## config.mk

```make
export PLATFORM = asap7
export DESIGN_NAME = vga_rd_ctrl
export DESIGN_NICKNAME = d
export VERILOG_FILES = /design/src/rtl/vga_rd_ctrl_pkg.sv /design/src/rtl/vga_rd_bank_sel.sv /design/src/rtl/vga_rd_ctrl.sv
export SDC_FILE = /design/constraint.sdc
export NUM_CORES = 1
export LEC_CHECK = 0
export ABC_AREA = 1
export BUFFER_PORTS_ARGS = -buffer_cell BUFx2_ASAP7_75t_R
export CAP_MARGIN = 20
export CORE_ASPECT_RATIO = 0.5
export CORE_MARGIN = 0.5
export CORE_UTILIZATION = 44
export CORNER = BC
export CTS_CLUSTER_SIZE = 20
export DETAILED_ROUTE_END_ITERATION = 10
export GPL_TIMING_DRIVEN = 0
export SYNTH_ARGS = -nofsm -noshare
export SYNTH_HDL_FRONTEND = slang
export SYNTH_SLANG_ARGS = --single-unit
```

## constraint.sdc

```tcl
# times in ps, capacitances in fF
create_clock -name clk -period 360 [get_ports clk]
set_input_delay 18 -clock clk [delete_from_list [all_inputs] [get_ports clk]]
set_output_delay 18 -clock clk [all_outputs]
set_load 1 [all_outputs]
```

## src/rtl/vga_rd_ctrl_pkg.sv

```systemverilog
// Shared definitions for the VGA frame read controller.
//   - FSM state encoding
//   - default frame geometry (matches the VGA timing defaults)
//   - default frame bank base addresses and burst length
//   - read length width and the burst-length clipping helper
package vga_rd_ctrl_pkg;

    localparam int unsigned H_ACT_DEF      = 1280;
    localparam int unsigned V_ACT_DEF      = 720;
    localparam int unsigned BURST_LEN_DEF  = 64;
    localparam int unsigned ADDR_W_DEF     = 24;
    localparam logic [23:0] BANK0_BASE_DEF = 24'h000000;
    localparam logic [23:0] BANK1_BASE_DEF = 24'h100000;

    // rd_len must hold 1..256
    localparam int unsigned LEN_W = 9;

    typedef enum logic [2:0] {
        ST_IDLE  = 3'd0,
        ST_ARM   = 3'd1,
        ST_CHECK = 3'd2,
        ST_REQ   = 3'd3,
        ST_DATA  = 3'd4
    } rd_state_e;

    // Length of the next burst: a full burst, or whatever is left of the frame.
    function automatic logic [LEN_W-1:0] clip_len(input logic [31:0] remaining,
                                                  input logic [31:0] burst);
        logic [LEN_W-1:0] len;
        if (remaining < burst) begin
            len = remaining[LEN_W-1:0];
        end else begin
            len = burst[LEN_W-1:0];
        end
        return len;
    endfunction

endpackage

```

## src/rtl/vga_rd_bank_sel.sv

```systemverilog
// Ping-pong bank tracker for the frame read controller.
// Remembers the most recently completed write bank and whether any frame has
// been completed at all; the displayed bank is only updated when the read
// FSM arms a new frame, so write completions mid-frame never disturb it.
// Ports:
//   clk, rst_n        clock, asynchronous active-low reset
//   wr_frame_done_i   write side finished a frame (one-cycle pulse)
//   wr_bank_i         bank just completed, sampled with wr_frame_done_i
//   arm_i             read FSM is arming a new frame
//   last_bank_o       most recently completed bank
//   bank_valid_o      at least one frame completed since reset
//   rd_bank_o         bank currently being displayed
module vga_rd_bank_sel
    import vga_rd_ctrl_pkg::*;
(
    input  logic clk,
    input  logic rst_n,
    input  logic wr_frame_done_i,
    input  logic wr_bank_i,
    input  logic arm_i,
    output logic last_bank_o,
    output logic bank_valid_o,
    output logic rd_bank_o
);

    logic last_bank_q, last_bank_d;
    logic bank_valid_q, bank_valid_d;
    logic rd_bank_q, rd_bank_d;

    // Next-state for the completed-bank record and the displayed bank.
    always_comb begin
        last_bank_d  = last_bank_q;
        bank_valid_d = bank_valid_q;
        rd_bank_d    = rd_bank_q;
        if (wr_frame_done_i) begin
            last_bank_d  = wr_bank_i;
            bank_valid_d = 1'b1;
        end else begin
            last_bank_d  = last_bank_q;
            bank_valid_d = bank_valid_q;
        end
        // Uses the registered last bank, so a completion in the arm cycle
        // applies to the following frame.
        if (arm_i) begin
            rd_bank_d = last_bank_q;
        end else begin
            rd_bank_d = rd_bank_q;
        end
    end

    // Bank state registers.
    always_ff @(posedge clk or negedge rst_n) begin
        if (!rst_n) begin
            last_bank_q  <= 1'b0;
            bank_valid_q <= 1'b0;
            rd_bank_q    <= 1'b0;
        end else begin
            last_bank_q  <= last_bank_d;
            bank_valid_q <= bank_valid_d;
            rd_bank_q    <= rd_bank_d;
        end
    end

    assign last_bank_o  = last_bank_q;
    assign bank_valid_o = bank_valid_q;
    assign rd_bank_o    = rd_bank_q;

endmodule

```

## src/rtl/vga_rd_ctrl.sv

```systemverilog
// Frame read controller feeding the VGA output stage.
// Issues burst reads to the SDRAM arbiter for the most recently completed
// frame bank and forwards returned RGB565 words to the VGA stage, one clock
// after they arrive. A new burst is only requested while the VGA FIFO asks
// for data (rdy); a burst in flight always runs to completion.
// Ports:
//   clk, rst_n          pixel clock, asynchronous active-low reset
//   rdy                 VGA FIFO wants data (sampled between bursts only)
//   frame_start         start of a VGA frame; restarts a frame in progress
//   wr_frame_done/bank  write side completed a frame into wr_bank
//   rd_req/addr/len     burst request, held until rd_ack
//   rd_ack              arbiter accepted the request
//   rd_data/_vld        returned read beats
//   dout/dout_vld       pixel stream to the VGA stage
//   rd_bank             bank being displayed
//   frame_busy          current frame still has pixels to fetch
module vga_rd_ctrl
    import vga_rd_ctrl_pkg::*;
#(
    parameter int unsigned H_ACT      = H_ACT_DEF,
    parameter int unsigned V_ACT      = V_ACT_DEF,
    parameter int unsigned BURST_LEN  = BURST_LEN_DEF,
    parameter int unsigned ADDR_W     = ADDR_W_DEF,
    parameter logic [ADDR_W-1:0] BANK0_BASE = ADDR_W'(BANK0_BASE_DEF),
    parameter logic [ADDR_W-1:0] BANK1_BASE = ADDR_W'(BANK1_BASE_DEF)
) (
    input  logic              clk,
    input  logic              rst_n,
    input  logic              rdy,
    input  logic              frame_start,
    input  logic              wr_frame_done,
    input  logic              wr_bank,
    output logic              rd_req,
    output logic [ADDR_W-1:0] rd_addr,
    output logic [LEN_W-1:0]  rd_len,
    input  logic              rd_ack,
    input  logic [15:0]       rd_data,
    input  logic              rd_data_vld,
    output logic [15:0]       dout,
    output logic              dout_vld,
    output logic              rd_bank,
    output logic              frame_busy
);

    localparam int unsigned TOTAL = H_ACT * V_ACT;
    localparam int unsigned REM_W = $clog2(TOTAL + 1);

    rd_state_e         state_q, state_d;
    logic [ADDR_W-1:0] addr_q, addr_d;
    logic [REM_W-1:0]  rem_q, rem_d;
    logic [LEN_W-1:0]  len_q, len_d;
    logic [LEN_W-1:0]  beat_q, beat_d;
    logic              req_q, req_d;
    logic              busy_q, busy_d;
    logic              restart_q, restart_d;
    logic [15:0]       dout_q, dout_d;
    logic              dout_vld_q, dout_vld_d;

    logic              arm_s;
    logic              last_bank_s;
    logic              bank_valid_s;
    logic [LEN_W-1:0]  beat_inc_s;

    assign arm_s = (state_q == ST_ARM);

    vga_rd_bank_sel u_bank_sel (
        .clk             (clk),
        .rst_n           (rst_n),
        .wr_frame_done_i (wr_frame_done),
        .wr_bank_i       (wr_bank),
        .arm_i           (arm_s),
        .last_bank_o     (last_bank_s),
        .bank_valid_o    (bank_valid_s),
        .rd_bank_o       (rd_bank)
    );

    // Read FSM next-state, burst bookkeeping and pixel forwarding.
    always_comb begin
        state_d    = state_q;
        addr_d     = addr_q;
        rem_d      = rem_q;
        len_d      = len_q;
        beat_d     = beat_q;
        req_d      = req_q;
        busy_d     = busy_q;
        restart_d  = restart_q;
        dout_d     = dout_q;
        dout_vld_d = 1'b0;
        beat_inc_s = beat_q + 9'd1;

        // A frame start while a frame is underway is remembered and acted
        // on at the next burst boundary; CHECK consumes it directly below.
        if (frame_start && (state_q != ST_IDLE)) begin
            restart_d = 1'b1;
        end else begin
            restart_d = restart_q;
        end

        case (state_q)
            ST_IDLE: begin
                if (frame_start && bank_valid_s) begin
                    state_d = ST_ARM;
                end else begin
                    state_d = ST_IDLE;
                end
            end
            ST_ARM: begin
                addr_d  = last_bank_s ? BANK1_BASE : BANK0_BASE;
                rem_d   = REM_W'(TOTAL);
                busy_d  = 1'b1;
                state_d = ST_CHECK;
            end
            ST_CHECK: begin
                if (restart_q || frame_start) begin
                    restart_d = 1'b0;
                    state_d   = ST_ARM;
                end else if (rem_q == '0) begin
                    busy_d  = 1'b0;
                    state_d = ST_IDLE;
                end else if (rdy) begin
                    len_d   = clip_len(32'(rem_q), 32'(BURST_LEN));
                    req_d   = 1'b1;
                    state_d = ST_REQ;
                end else begin
                    state_d = ST_CHECK;
                end
            end
            ST_REQ: begin
                if (rd_ack) begin
                    req_d   = 1'b0;
                    beat_d  = '0;
                    state_d = ST_DATA;
                end else begin
                    state_d = ST_REQ;
                end
            end
            ST_DATA: begin
                dout_d     = rd_data;
                dout_vld_d = rd_data_vld;
                if (rd_data_vld) begin
                    if (beat_inc_s == len_q) begin
                        addr_d  = addr_q + ADDR_W'(len_q);
                        rem_d   = rem_q - REM_W'(len_q);
                        beat_d  = '0;
                        state_d = ST_CHECK;
                    end else begin
                        beat_d = beat_inc_s;
                    end
                end else begin
                    beat_d = beat_q;
                end
            end
            default: begin
                req_d   = 1'b0;
                busy_d  = 1'b0;
                state_d = ST_IDLE;
            end
        endcase
    end

    // FSM, counters and output registers.
    always_ff @(posedge clk or negedge rst_n) begin
        if (!rst_n) begin
            state_q    <= ST_IDLE;
            addr_q     <= '0;
            rem_q      <= '0;
            len_q      <= '0;
            beat_q     <= '0;
            req_q      <= 1'b0;
            busy_q     <= 1'b0;
            restart_q  <= 1'b0;
            dout_q     <= 16'h0000;
            dout_vld_q <= 1'b0;
        end else begin
            state_q    <= state_d;
            addr_q     <= addr_d;
            rem_q      <= rem_d;
            len_q      <= len_d;
            beat_q     <= beat_d;
            req_q      <= req_d;
            busy_q     <= busy_d;
            restart_q  <= restart_d;
            dout_q     <= dout_d;
            dout_vld_q <= dout_vld_d;
        end
    end

    assign rd_req     = req_q;
    assign rd_addr    = addr_q;
    assign rd_len     = len_q;
    assign dout       = dout_q;
    assign dout_vld   = dout_vld_q;
    assign frame_busy = busy_q;

endmodule

```

==> results of run 1 <==
-- layout make-up --
cell class	count	area, um2
plain buffers	34	2.78
clock buffers	11	1.17
clock inverters	5	0.408
fillers	1188	101
inverters	118	5.22
multi-input cells	504	55.0
flip-flops and latches	86	32.6
well taps	76	2.22
tie cells	88	3.85
repair buffers	122	9.39
-- kinds of logic (layout without fill, tap and decap cells) --
family,after synthesis,in the layout,share of synthesized area (%)
AO/OA/AOI/OAI,133,133,15.5
XOR/XNOR,40,40,6.75
adder cells (fa/ha/maj),3,3,0.564
buffers and inverters,152,290,8.36
flip-flops,86,86,34.1
other,2,88,0.0914
AND/OR/NAND/NOR,328,328,34.6
-- placed cells by master (no fill, tap or decap), types with 32 or more instances in the layout --
cell type,count
NAND2x1,141
DFFASRHQNx1,86
AO21x1,34
NOR2x1,55
BUFx2,146
INVx1,114
TIEHIx1,86
AND3x1,42
OAI21x1,41
AOI21x1,37
NAND3x1,43
XOR2x2,32
-- repair_timing --
item / in CTS / in global routing
hold buffers: 46 / 0
resized for setup: 0 / 0
setup buffers: 0 / 0
setup endpoints to repair: 0 / 0
hold endpoints to repair: 55 / 0
-- state kept, by name, summed over array words and instances, names as in the netlist --
| register | cells |
|---|---|
| u_bank_sel.bank_valid_o | 1 |
| rd_addr | 24 |
| dout | 16 |
| u_bank_sel.rd_bank_o | 1 |
| dout_vld | 1 |
| rem_q | 20 |
| restart_q | 1 |
| beat_q | 9 |
| state_q | 3 |
| rd_len | 7 |
| u_bank_sel.last_bank_o | 1 |
| frame_busy | 1 |
| rd_req | 1 |
-- routing by layer --
metal	up-vias	global-route usage, %	share of wire, %
M1	2686	-	-
M2	3917	27.4	45
M3	344	19.5	46
M4	77	2.75	7.2
M5	2	1.88	2.2
M6	0	0	0
M7	-	0	0
-- path summary, 6_finish.rpt --
| check | end | cells after the start |
|---|---|---|
| setup / recovery | rd_len[6] | 10 |
| hold / removal | u_bank_sel.last_bank_o | 4 |
| setup reg to reg | rd_len[6] | 10 |
| hold reg to reg | u_bank_sel.bank_valid_o | 1 |
| max in group asynchronous | dout[12] | 5 |
| min in group asynchronous | rd_addr[11] | 3 |
-- worst reg2reg max path, delay by kind of cell, from the launching register on --
| kind | cells | stage delay (ps) |
|---|---|---|
| and+or+nand+nor | 7 | 177 |
| DFF | 1 | 55 |
| AOI/OAI and AO/OA | 1 | 25 |
| buffers and inverters | 2 | 32 |
-- per-stage QoR --
stage / setup WS (ps) / instances
CTS: 62.9 / 1044
finish: 60.2 / 1044
detailed placement: 65.8 / 982
global route: 50.0 / 1044
floorplan: 102 / 830
global placement: 66.7 / 980
-- power groups by stage --
stage,logic [mW],registers (mW),clock network [mW]
after floorplan,1.11,0.499,0
after global placement,1.29,0.508,0
after detailed placement,1.30,0.510,0
after CTS,1.31,0.500,0.224
after global routing,1.37,0.507,0.232
final,1.31,0.500,0.218
==> impl_metrics.env, run 1 <==
export IMPL_status="completed"
export IMPL_grt_max_degree=33
export IMPL_insertion_delay_ps=51
export IMPL_vias_per_cell=6.73
export IMPL_yosys_area_top_type="DFFASRHQNx1"
export IMPL_routed_wl_um=2090
export IMPL_dpl_hpwl_um=1600
export IMPL_seq_power_share_pct=24.6
export IMPL_yosys_warnings=1
export IMPL_cpPeakStageDelay_ps=55
export IMPL_m4_length_um=150
export IMPL_cpMaxStageDelayCell="DFFASRHQNx1"
export IMPL_syn_to_final_growth_pct=17.7
export IMPL_fmax_mhz=3340
export IMPL_power_density_nw_per_um2=18000
export IMPL_max_slew_worst_pin_slew_ps=112
export IMPL_ys_types=37
export IMPL_port_buffers=74
export IMPL_cts_max_path_buffers=2
export IMPL_grt_pass1_wl_um=3310
export IMPL_dieArea_um2=250
export IMPL_switching_share_pct=48.4
export IMPL_synth_top_area_share_pct=34.1
export IMPL_clk_pin_slew_worst_paths_ps=23
export IMPL_r2r_slack_ps=60
export IMPL_drv_cap=0
export IMPL_via_count=7026
export IMPL_whs_ps=3.39
export IMPL_hold_viol=0
export IMPL_layout_drive_gt1_share_pct=25.6
export IMPL_cp_arrival_ps=338
export IMPL_utilization_pct=52.8
export IMPL_die_height_um=11.4
export IMPL_timing_rr_start="rem_q[11]"
export IMPL_relSlewSlack_pct=64.9
export IMPL_hold_path_class="in -> reg"
export IMPL_avgSynthCellArea_um2=0.129
export IMPL_critical_path_top_delay_family="simple AND/OR/NAND/NOR gates"
export IMPL_drt_iter0_drc=147
export IMPL_netlist_area_um2=95.7
export IMPL_die_w_um=21.9
export IMPL_cts_made_buffers=9
export IMPL_min_from="wr_frame_done"
export IMPL_crit_path_frequent_cell="NAND2x1"
export IMPL_ir_drop_mv=5.87
export IMPL_synth_ff_type="DFFASRHQNx1"
export IMPL_worst_setup_path_start_kind="register"
export IMPL_finalCritPeriodShare_pct=83.3
export IMPL_cts_tree="built"
export IMPL_rows=38
export IMPL_root_buffer="BUFx4"
export IMPL_path_buf_inv=2
export IMPL_combinationalPowerShare_pct=64.6
export IMPL_fin_worst_skew_ps=3.91
export IMPL_m3WireLength_um=958
export IMPL_p_int_mw=1.05
export IMPL_power_mw=2.03
export IMPL_wl_m2_um=934
export IMPL_worst_path_max_fanout=9
export IMPL_synth_common_cells="NAND2x1 (141), INVx1 (114), DFFASRHQNx1 (86)"
export IMPL_core_area_um2=213
export IMPL_slew_violations=0
export IMPL_clock_sinks=86
export IMPL_netlist_instances=744
export IMPL_final_setup_tns_ps=0
export IMPL_first_global_vias=6516
export IMPL_yosysSeqAreaShare_pct=34.1
export IMPL_synthTopCellsByArea="DFFASRHQNx1 (34%), NAND2x1 (13%), NAND3x1 (7.2%)"
export IMPL_grt_overflow_total=0
export IMPL_clkPwrFrac_pct=10.7
export IMPL_startpoint="rem_q[11]"
export IMPL_track_usage_pct=10.5
export IMPL_dr_pass1_iters=4
export IMPL_cp_required_ps=399
export IMPL_ys_ff_latch=86
export IMPL_path_class="reg -> reg"
export IMPL_ant_nets=0
export IMPL_drc=0
export IMPL_p_sw_mw=0.984
export IMPL_fin_nets=989
export IMPL_rsz0062_at_grt="false"
export IMPL_cts_max_level=3
export IMPL_leakage_nw=61.0
export IMPL_final_cell_area_um2=113
export IMPL_start_util_pct=44.9
export IMPL_n_antenna_cell=0
export IMPL_gp_congestion=0.593
export IMPL_pin_count=77
export IMPL_avgRoutedWirePerCell_um=2.00
export IMPL_finalSetupViolCount=0
export IMPL_fin_crit_ps=300
export IMPL_end_kind="register"
export IMPL_placedInstanceArea_um2=108
export IMPL_crit_chain="INVx1 > OR4x1 > INVx1 > NAND2x1 > NOR2x1 > NAND2x1 > NAND2x1 > NOR2x2 > NAND2x1 > OA21x2"
export IMPL_async_reset_ff_share_pct=100
export IMPL_synth_most_common_cell="NAND2x1"
Power figures use the tool's default switching activity.
==> run 2: changes to the inputs <==
==> constraint.sdc (replaced) <==
# times in ps, capacitances in fF
create_clock -name clk -period 290 [get_ports clk]
set_input_delay 14.5 -clock clk [delete_from_list [all_inputs] [get_ports clk]]
set_output_delay 14.5 -clock clk [all_outputs]
set_load 1 [all_outputs]
==> run 2 against run 1 <==
  * Sequential share of layout area is 0.24 points lower
  * Die area is the same
  * Setup slack worse by 52 ps
  * Non-clock buffer count grew 9
  * Flip-flop and latch count stayed put
  * Design area grew 0.84%
  * Sequential power up 24%
  * Clock power rose by 24%
  * Global-route usage up 0.056 points
  * Via count is 0.56% higher
  * Worst hold slack improved by 0.74 ps
  * Critical endpoint is now rd_len[3]
  * Largest power group unchanged
==> impl_metrics.env, run 2 (same netlist as run 1, synthesis figures left out) <==
export IMPL_core_area_um2=213
export IMPL_dieArea_um2=250
export IMPL_power_mw=2.56
export IMPL_critical_path_top_delay_family="simple AND/OR/NAND/NOR gates"
export IMPL_clk_pin_slew_worst_paths_ps=21
export IMPL_grt_pass1_wl_um=3330
export IMPL_hold_depth=5
export IMPL_fin_worst_skew_ps=3.90
export IMPL_pin_count=77
export IMPL_dpl_hpwl_um=1600
export IMPL_crit_chain="INVx1 > OR4x1 > INVx1 > NAND2x1 > NOR2x1 > NAND2x1 > NAND2x1 > NOR2x2 > NAND2x2 > BUFx6f > OAI22x1"
export IMPL_cpMaxStageDelayCell="DFFASRHQNx1"
export IMPL_drv_cap=0
export IMPL_fmax_mhz=3550
export IMPL_final_cell_mix="BUFx2 (148), NAND2x1 (140), INVx1 (113)"
export IMPL_crit_cells=11
export IMPL_track_usage_pct=10.5
export IMPL_first_global_vias=6506
export IMPL_end_kind="register"
export IMPL_fin_crit_ps=281
export IMPL_rsz0062_at_grt="true"
export IMPL_leakage_nw=62.3
export IMPL_nFillCells=1192
export IMPL_port_buffers=74
export IMPL_status="completed"
export IMPL_clock_sinks=86
export IMPL_path_class="reg -> reg"
export IMPL_drt_iter0_drc=167
export IMPL_ant_nets=0
export IMPL_largest_reg_flops=24
export IMPL_vias_per_cell=6.71
export IMPL_cts_made_buffers=9
export IMPL_n_antenna_cell=0
export IMPL_dr_pass1_iters=4
export IMPL_layout_cells_most_common="BUFx2"
export IMPL_layout_drive_gt1_share_pct=26.5
export IMPL_path_buf_inv=3
export IMPL_slew_violations=0
export IMPL_final_setup_tns_ps=0
export IMPL_root_buffer="BUFx4"
export IMPL_avgRoutedWirePerCell_um=2.00
export IMPL_grt_overflow_total=0
export IMPL_power_density_nw_per_um2=22500
export IMPL_cts_max_path_buffers=2
export IMPL_cts_max_level=3
export IMPL_syn_to_final_growth_pct=18.7
export IMPL_via_count=7065
export IMPL_hold_viol=0
export IMPL_relSlewSlack_pct=68.0
export IMPL_reg2reg_depth=11
export IMPL_insertion_delay_ps=51
export IMPL_worst_setup_path_start_kind="register"
export IMPL_drc=0
export IMPL_seqCellArea_um2=32.6
export IMPL_cp_arrival_ps=325
export IMPL_cp_required_ps=334
export IMPL_die_height_um=11.4
export IMPL_die_w_um=21.9
export IMPL_hold_path_class="in -> reg"
export IMPL_grt_max_degree=33
export IMPL_finalSetupViolCount=0
export IMPL_utilization_pct=53.3
export IMPL_finalCritPeriodShare_pct=97.0
export IMPL_cpPeakStageDelay_ps=55
export IMPL_rows=38
export IMPL_max_slew_worst_pin_slew_ps=102
export IMPL_fin_nets=998
export IMPL_worst_path_max_fanout=9
export IMPL_routed_wl_um=2110
export IMPL_crit_path_frequent_cell="NAND2x1"
export IMPL_cts_tree="built"
export IMPL_multi_input_area_um2=55.1
export IMPL_start_util_pct=44.9
export IMPL_gp_congestion=0.593
export IMPL_ir_drop_mv=7.32
==> run 2: cell types whose count changed in the layout (fill, tap and decap cells not counted) <==
cell,delta
INVx2,+1
NAND2x2,+1
BUFx3,+5
BUFx2,+2
BUFx6f,+2
NAND2x1,-1
INVx1,-1
==> run 2: layout make-up <==
cell class,count,area share (%)
clock inverter,5,0.359
multi-input combinational,504,48.5
buffer,34,2.46
timing repair buffer,131,9.02
clock buffer,11,1.03
sequential,86,28.7
tie,88,3.39
tap,76,1.95
inverter,118,4.61
==> run 2: report_power, final <==
| part | total, mW | switching, mW | internal [mW] |
|---|---|---|---|
| combinational | 1.67 | 0.962 | 0.703 |
| clock | 0.271 | 0.167 | 0.105 |
| sequential | 0.621 | 0.0992 | 0.522 |
==> run 2: final timing paths <==
kind	start	to	slack [ps]
worst min-delay path	wr_frame_done	u_bank_sel.last_bank_o	4
worst min register to register	u_bank_sel.bank_valid_o	u_bank_sel.bank_valid_o	38
max in group asynchronous	rst_n	dout[12]	228
worst max register to register	rem_q[11]	rd_len[3]	9
min in group asynchronous	rst_n	rd_addr[21]	6
worst max-delay path	rem_q[11]	rd_len[3]	9
==> run 2: what timing repair did <==
action	CTS	global route
hold buffers	49	0
pin swaps	0	3
gates resized for setup	1	2
endpoints found under the setup margin	1	33
endpoints found under the hold margin	56	0
setup buffers	0	6
==> run 2: tightest hold or removal path: stages <==
cell and delay (ps):
BUFx2 10, BUFx2 13, NOR2x1 6, AO21x1 12, BUFx2 12
==> run 2: stage by stage <==
step                      area (um2)  cells  worst slack [ps]  hold WS (ps)
after CTS                        113   1047              3.14         0.315
after global routing             114   1053            -0.860          2.53
final                            114   1053              8.56          4.13
after global placement           107    980             -3.26          28.7
after detailed placement         108    982             -4.15          28.6
after floorplan                 99.5    830              32.1         -2.40
==> run 2: metal layers <==
layer,share of wire [%],up-vias,global-route usage (%),routed length (um)
M7,0,-,0,0
M6,0,0,0,0
M5,2.2,2,1.89,47
M4,7.1,74,2.77,149
M3,46,321,19.4,961
M2,45,3963,27.7,951
M1,-,2705,-,-
==> run 3: changes to the inputs <==
--- a/config.mk
+++ b/config.mk
@@ -15,6 +15,9 @@
 export CTS_CLUSTER_SIZE = 20
 export DETAILED_ROUTE_END_ITERATION = 10
 export GPL_TIMING_DRIVEN = 0
+export PLACE_DENSITY = 0.67
 export SYNTH_ARGS = -nofsm -noshare
 export SYNTH_HDL_FRONTEND = slang
+export SYNTH_HIERARCHICAL = 1
+export SYNTH_MINIMUM_KEEP_SIZE = 0
 export SYNTH_SLANG_ARGS = --single-unit
==> constraint.sdc (replaced) <==
# times in ps, capacitances in fF
create_clock -name clk -period 255 [get_ports clk]
set_input_delay 12.75 -clock clk [delete_from_list [all_inputs] [get_ports clk]]
set_output_delay 12.75 -clock clk [all_outputs]
set_load 1 [all_outputs]
==> run 3 against run 2 <==
  * Setup slack worse by 6.3 ps
  * Largest power group unchanged
  * Count of clock-buffer cells in the layout is 1 higher
  * Critical path type unchanged
  * Combinational power is 50% higher
==> impl_metrics.env, run 3 <==
export IMPL_vias_per_cell=6.75
export IMPL_finalCritPeriodShare_pct=99.1
export IMPL_final_cell_count_no_fill=1030
export IMPL_yosysSeqAreaShare_pct=35.1
export IMPL_avgRoutedWirePerCell_um=1.88
export IMPL_relSlewSlack_pct=74.9
export IMPL_ant_nets=0
export IMPL_synth_ff_type="DFFASRHQNx1"
export IMPL_combinationalPowerShare_pct=68.6
export IMPL_via_count=6950
export IMPL_dieArea_um2=243
export IMPL_path_class="reg -> reg"
export IMPL_fmax_mhz=3960
export IMPL_clk_pin_slew_worst_paths_ps=21
export IMPL_start_util_pct=45.5
export IMPL_seqCellArea_um2=32.6
export IMPL_drt_iter0_drc=107
export IMPL_cpPeakStageDelay_ps=44
export IMPL_yosys_warnings=33
export IMPL_multi_input_area_um2=50.7
export IMPL_ir_drop_mv=8.54
export IMPL_layout_cells_most_common="BUFx2"
export IMPL_worst_setup_path_start_kind="register"
export IMPL_synth_top_area_share_pct=35.1
export IMPL_switching_share_pct=47.9
export IMPL_cts_made_buffers=9
export IMPL_p_sw_mw=1.75
export IMPL_layout_drive_gt1_share_pct=31.3
export IMPL_routed_wl_um=1930
export IMPL_crit_path_frequent_cell="BUFx6f"
export IMPL_syn_to_final_growth_pct=21.4
export IMPL_avgSynthCellArea_um2=0.131
export IMPL_track_usage_pct=9.98
export IMPL_slew_violations=0
export IMPL_port_buffers=74
export IMPL_root_buffer="BUFx4"
export IMPL_cts_max_level=3
export IMPL_grt_max_degree=40
export IMPL_cts_tree="built"
export IMPL_clkPwrFrac_pct=9.0
export IMPL_ys_types=41
export IMPL_utilization_pct=55.2
export IMPL_async_reset_ff_share_pct=100
export IMPL_path_buf_inv=4
export IMPL_fin_worst_skew_ps=4.38
export IMPL_nFillCells=1105
export IMPL_synthTopCellsByArea="DFFASRHQNx1 (35%), OAI21x1 (14%), INVx1 (6.0%)"
export IMPL_cp_required_ps=291
export IMPL_critical_path_top_delay_family="simple AND/OR/NAND/NOR gates"
export IMPL_clock_sinks=86
export IMPL_n_antenna_cell=0
export IMPL_grt_overflow_total=0
export IMPL_seq_power_share_pct=22.3
export IMPL_die_w_um=21.6
export IMPL_fin_nets=977
export IMPL_cp_arrival_ps=289
export IMPL_hold_path_class="in -> reg"
export IMPL_final_cell_mix="BUFx2 (139), INVx1 (125), OAI21x1 (110)"
export IMPL_insertion_delay_ps=50
export IMPL_drc=0
export IMPL_synth_most_common_cell="INVx1"
export IMPL_dr_pass1_iters=3
export IMPL_drv_cap=0
export IMPL_netlist_area_um2=93.0
export IMPL_cts_max_path_buffers=2
export IMPL_gp_congestion=0.595
export IMPL_rows=37
export IMPL_fin_crit_ps=253
export IMPL_pin_count=77
export IMPL_netlist_instances=710
export IMPL_finalSetupViolCount=0
export IMPL_crit_chain="BUFx6f > NOR2x2 > NAND2x2 > BUFx3 > NAND3x1 > NAND2x1 > NOR2x1 > NAND2x1 > NOR3x1 > AOI21x1 > BUFx6f > BUFx6f > OAI21x1 > OAI21x1"
export IMPL_dpl_hpwl_um=1490
export IMPL_largest_reg_flops=24
export IMPL_grt_pass1_wl_um=3020
export IMPL_power_density_nw_per_um2=32400
export IMPL_yosys_area_top_type="DFFASRHQNx1"
export IMPL_worst_path_max_fanout=6
export IMPL_synth_common_cells="INVx1 (127), OAI21x1 (110), DFFASRHQNx1 (86)"
export IMPL_leakage_nw=64.1
export IMPL_core_area_um2=204
export IMPL_max_slew_worst_pin_slew_ps=80.4
export IMPL_p_int_mw=1.91
export IMPL_ys_ff_latch=86
export IMPL_first_global_vias=6072
export IMPL_rsz0062_at_grt="true"
export IMPL_dp_cells=945
export IMPL_die_height_um=11.3
export IMPL_cpMaxStageDelayCell="DFFASRHQNx1"
export IMPL_end_kind="register"
export IMPL_hold_viol=0
export IMPL_status="completed"
==> run 3: logic make-up (layout without fill, tap and decap cells) <==
kind of cell | after synthesis | count (layout) | synth area share, %
flops | 86 | 86 | 35.1
fa+ha+maj | 4 | 4 | 0.721
compound gates | 187 | 187 | 22.9
simple gates | 216 | 216 | 22.9
buf+inv | 170 | 331 | 10.6
xor+xnor | 44 | 44 | 7.64
other cells | 3 | 88 | 0.141
==> run 3: what timing repair did <==
action | CTS | global route
hold buffers | 47 | 2
cloned | 0 | 2
pin swaps | 3 | 22
gates resized for setup | 5 | 11
setup buffers | 6 | 13
setup endpoints to repair | 40 | 45
endpoints found under the hold margin | 43 | 2
==> run 3: layout make-up <==
cell class	count	share of cell area, %
buffer	35	3.59
clock buffer	12	1.24
clock inverter	4	0.310
inverter	134	5.35
multi-input combinational	451	44.9
sequential	86	28.9
tap	74	1.91
tie	88	3.41
timing repair buffer	146	10.4
==> run 3: worst min-delay path: stages <==
cell     delay [ps]
BUFx2            10
BUFx2            14
OA21x2           16
OAI21x1           5
AND3x1           11
==> run 3: routing by layer <==
metal	track usage, %	part of all wire, %	wire length (um)	up-vias
M1	-	-	-	2644
M3	18.2	45	871	362
M7	0	0	0	-
M5	2.35	2.6	51	0
M6	0	0	0	0
M2	25.2	43	825	3881
M4	3.25	9.6	186	63
==> run 3: final timing paths <==
path / endpoint / slack, ps / startpoint / cells after the start
min reg2reg: rd_len[2] / 40 / rem_q[2] / 1
max: rd_addr[19] / 2 / beat_q[1] / 14
min in group asynchronous: rem_q[1] / 10 / rst_n / 5
max reg2reg: rd_addr[19] / 2 / beat_q[1] / 14
max in group asynchronous: rd_addr[23] / 207 / rst_n / 5
min: state_q[1] / 6 / rd_ack / 5
==> run 3: per-stage QoR <==
step	setup slack [ps]	setup TNS, ps	cell area, um2	hold WS, ps	power (mW)
2_1_floorplan	6.97	0	96.7	-4.15	2.86
3_3_place_gp	-17.0	-527	104	23.5	3.18
3_5_place_dp	-16.2	-530	105	23.6	3.20
4_1_cts	0.428	0	111	0.143	3.57
5_1_grt	-8.91	-238	113	2.51	3.80
6_report	2.26	0	113	5.87	3.66
==> run 3: power by group through the flow <==
stage | Sequential, mW | Combinational [mW] | Clock [mW]
final | 0.818 | 2.51 | 0.330
after global routing | 0.830 | 2.62 | 0.350
after CTS | 0.818 | 2.42 | 0.335
after detailed placement | 0.838 | 2.37 | 0
after global placement | 0.837 | 2.35 | 0
after floorplan | 0.819 | 2.04 | 0
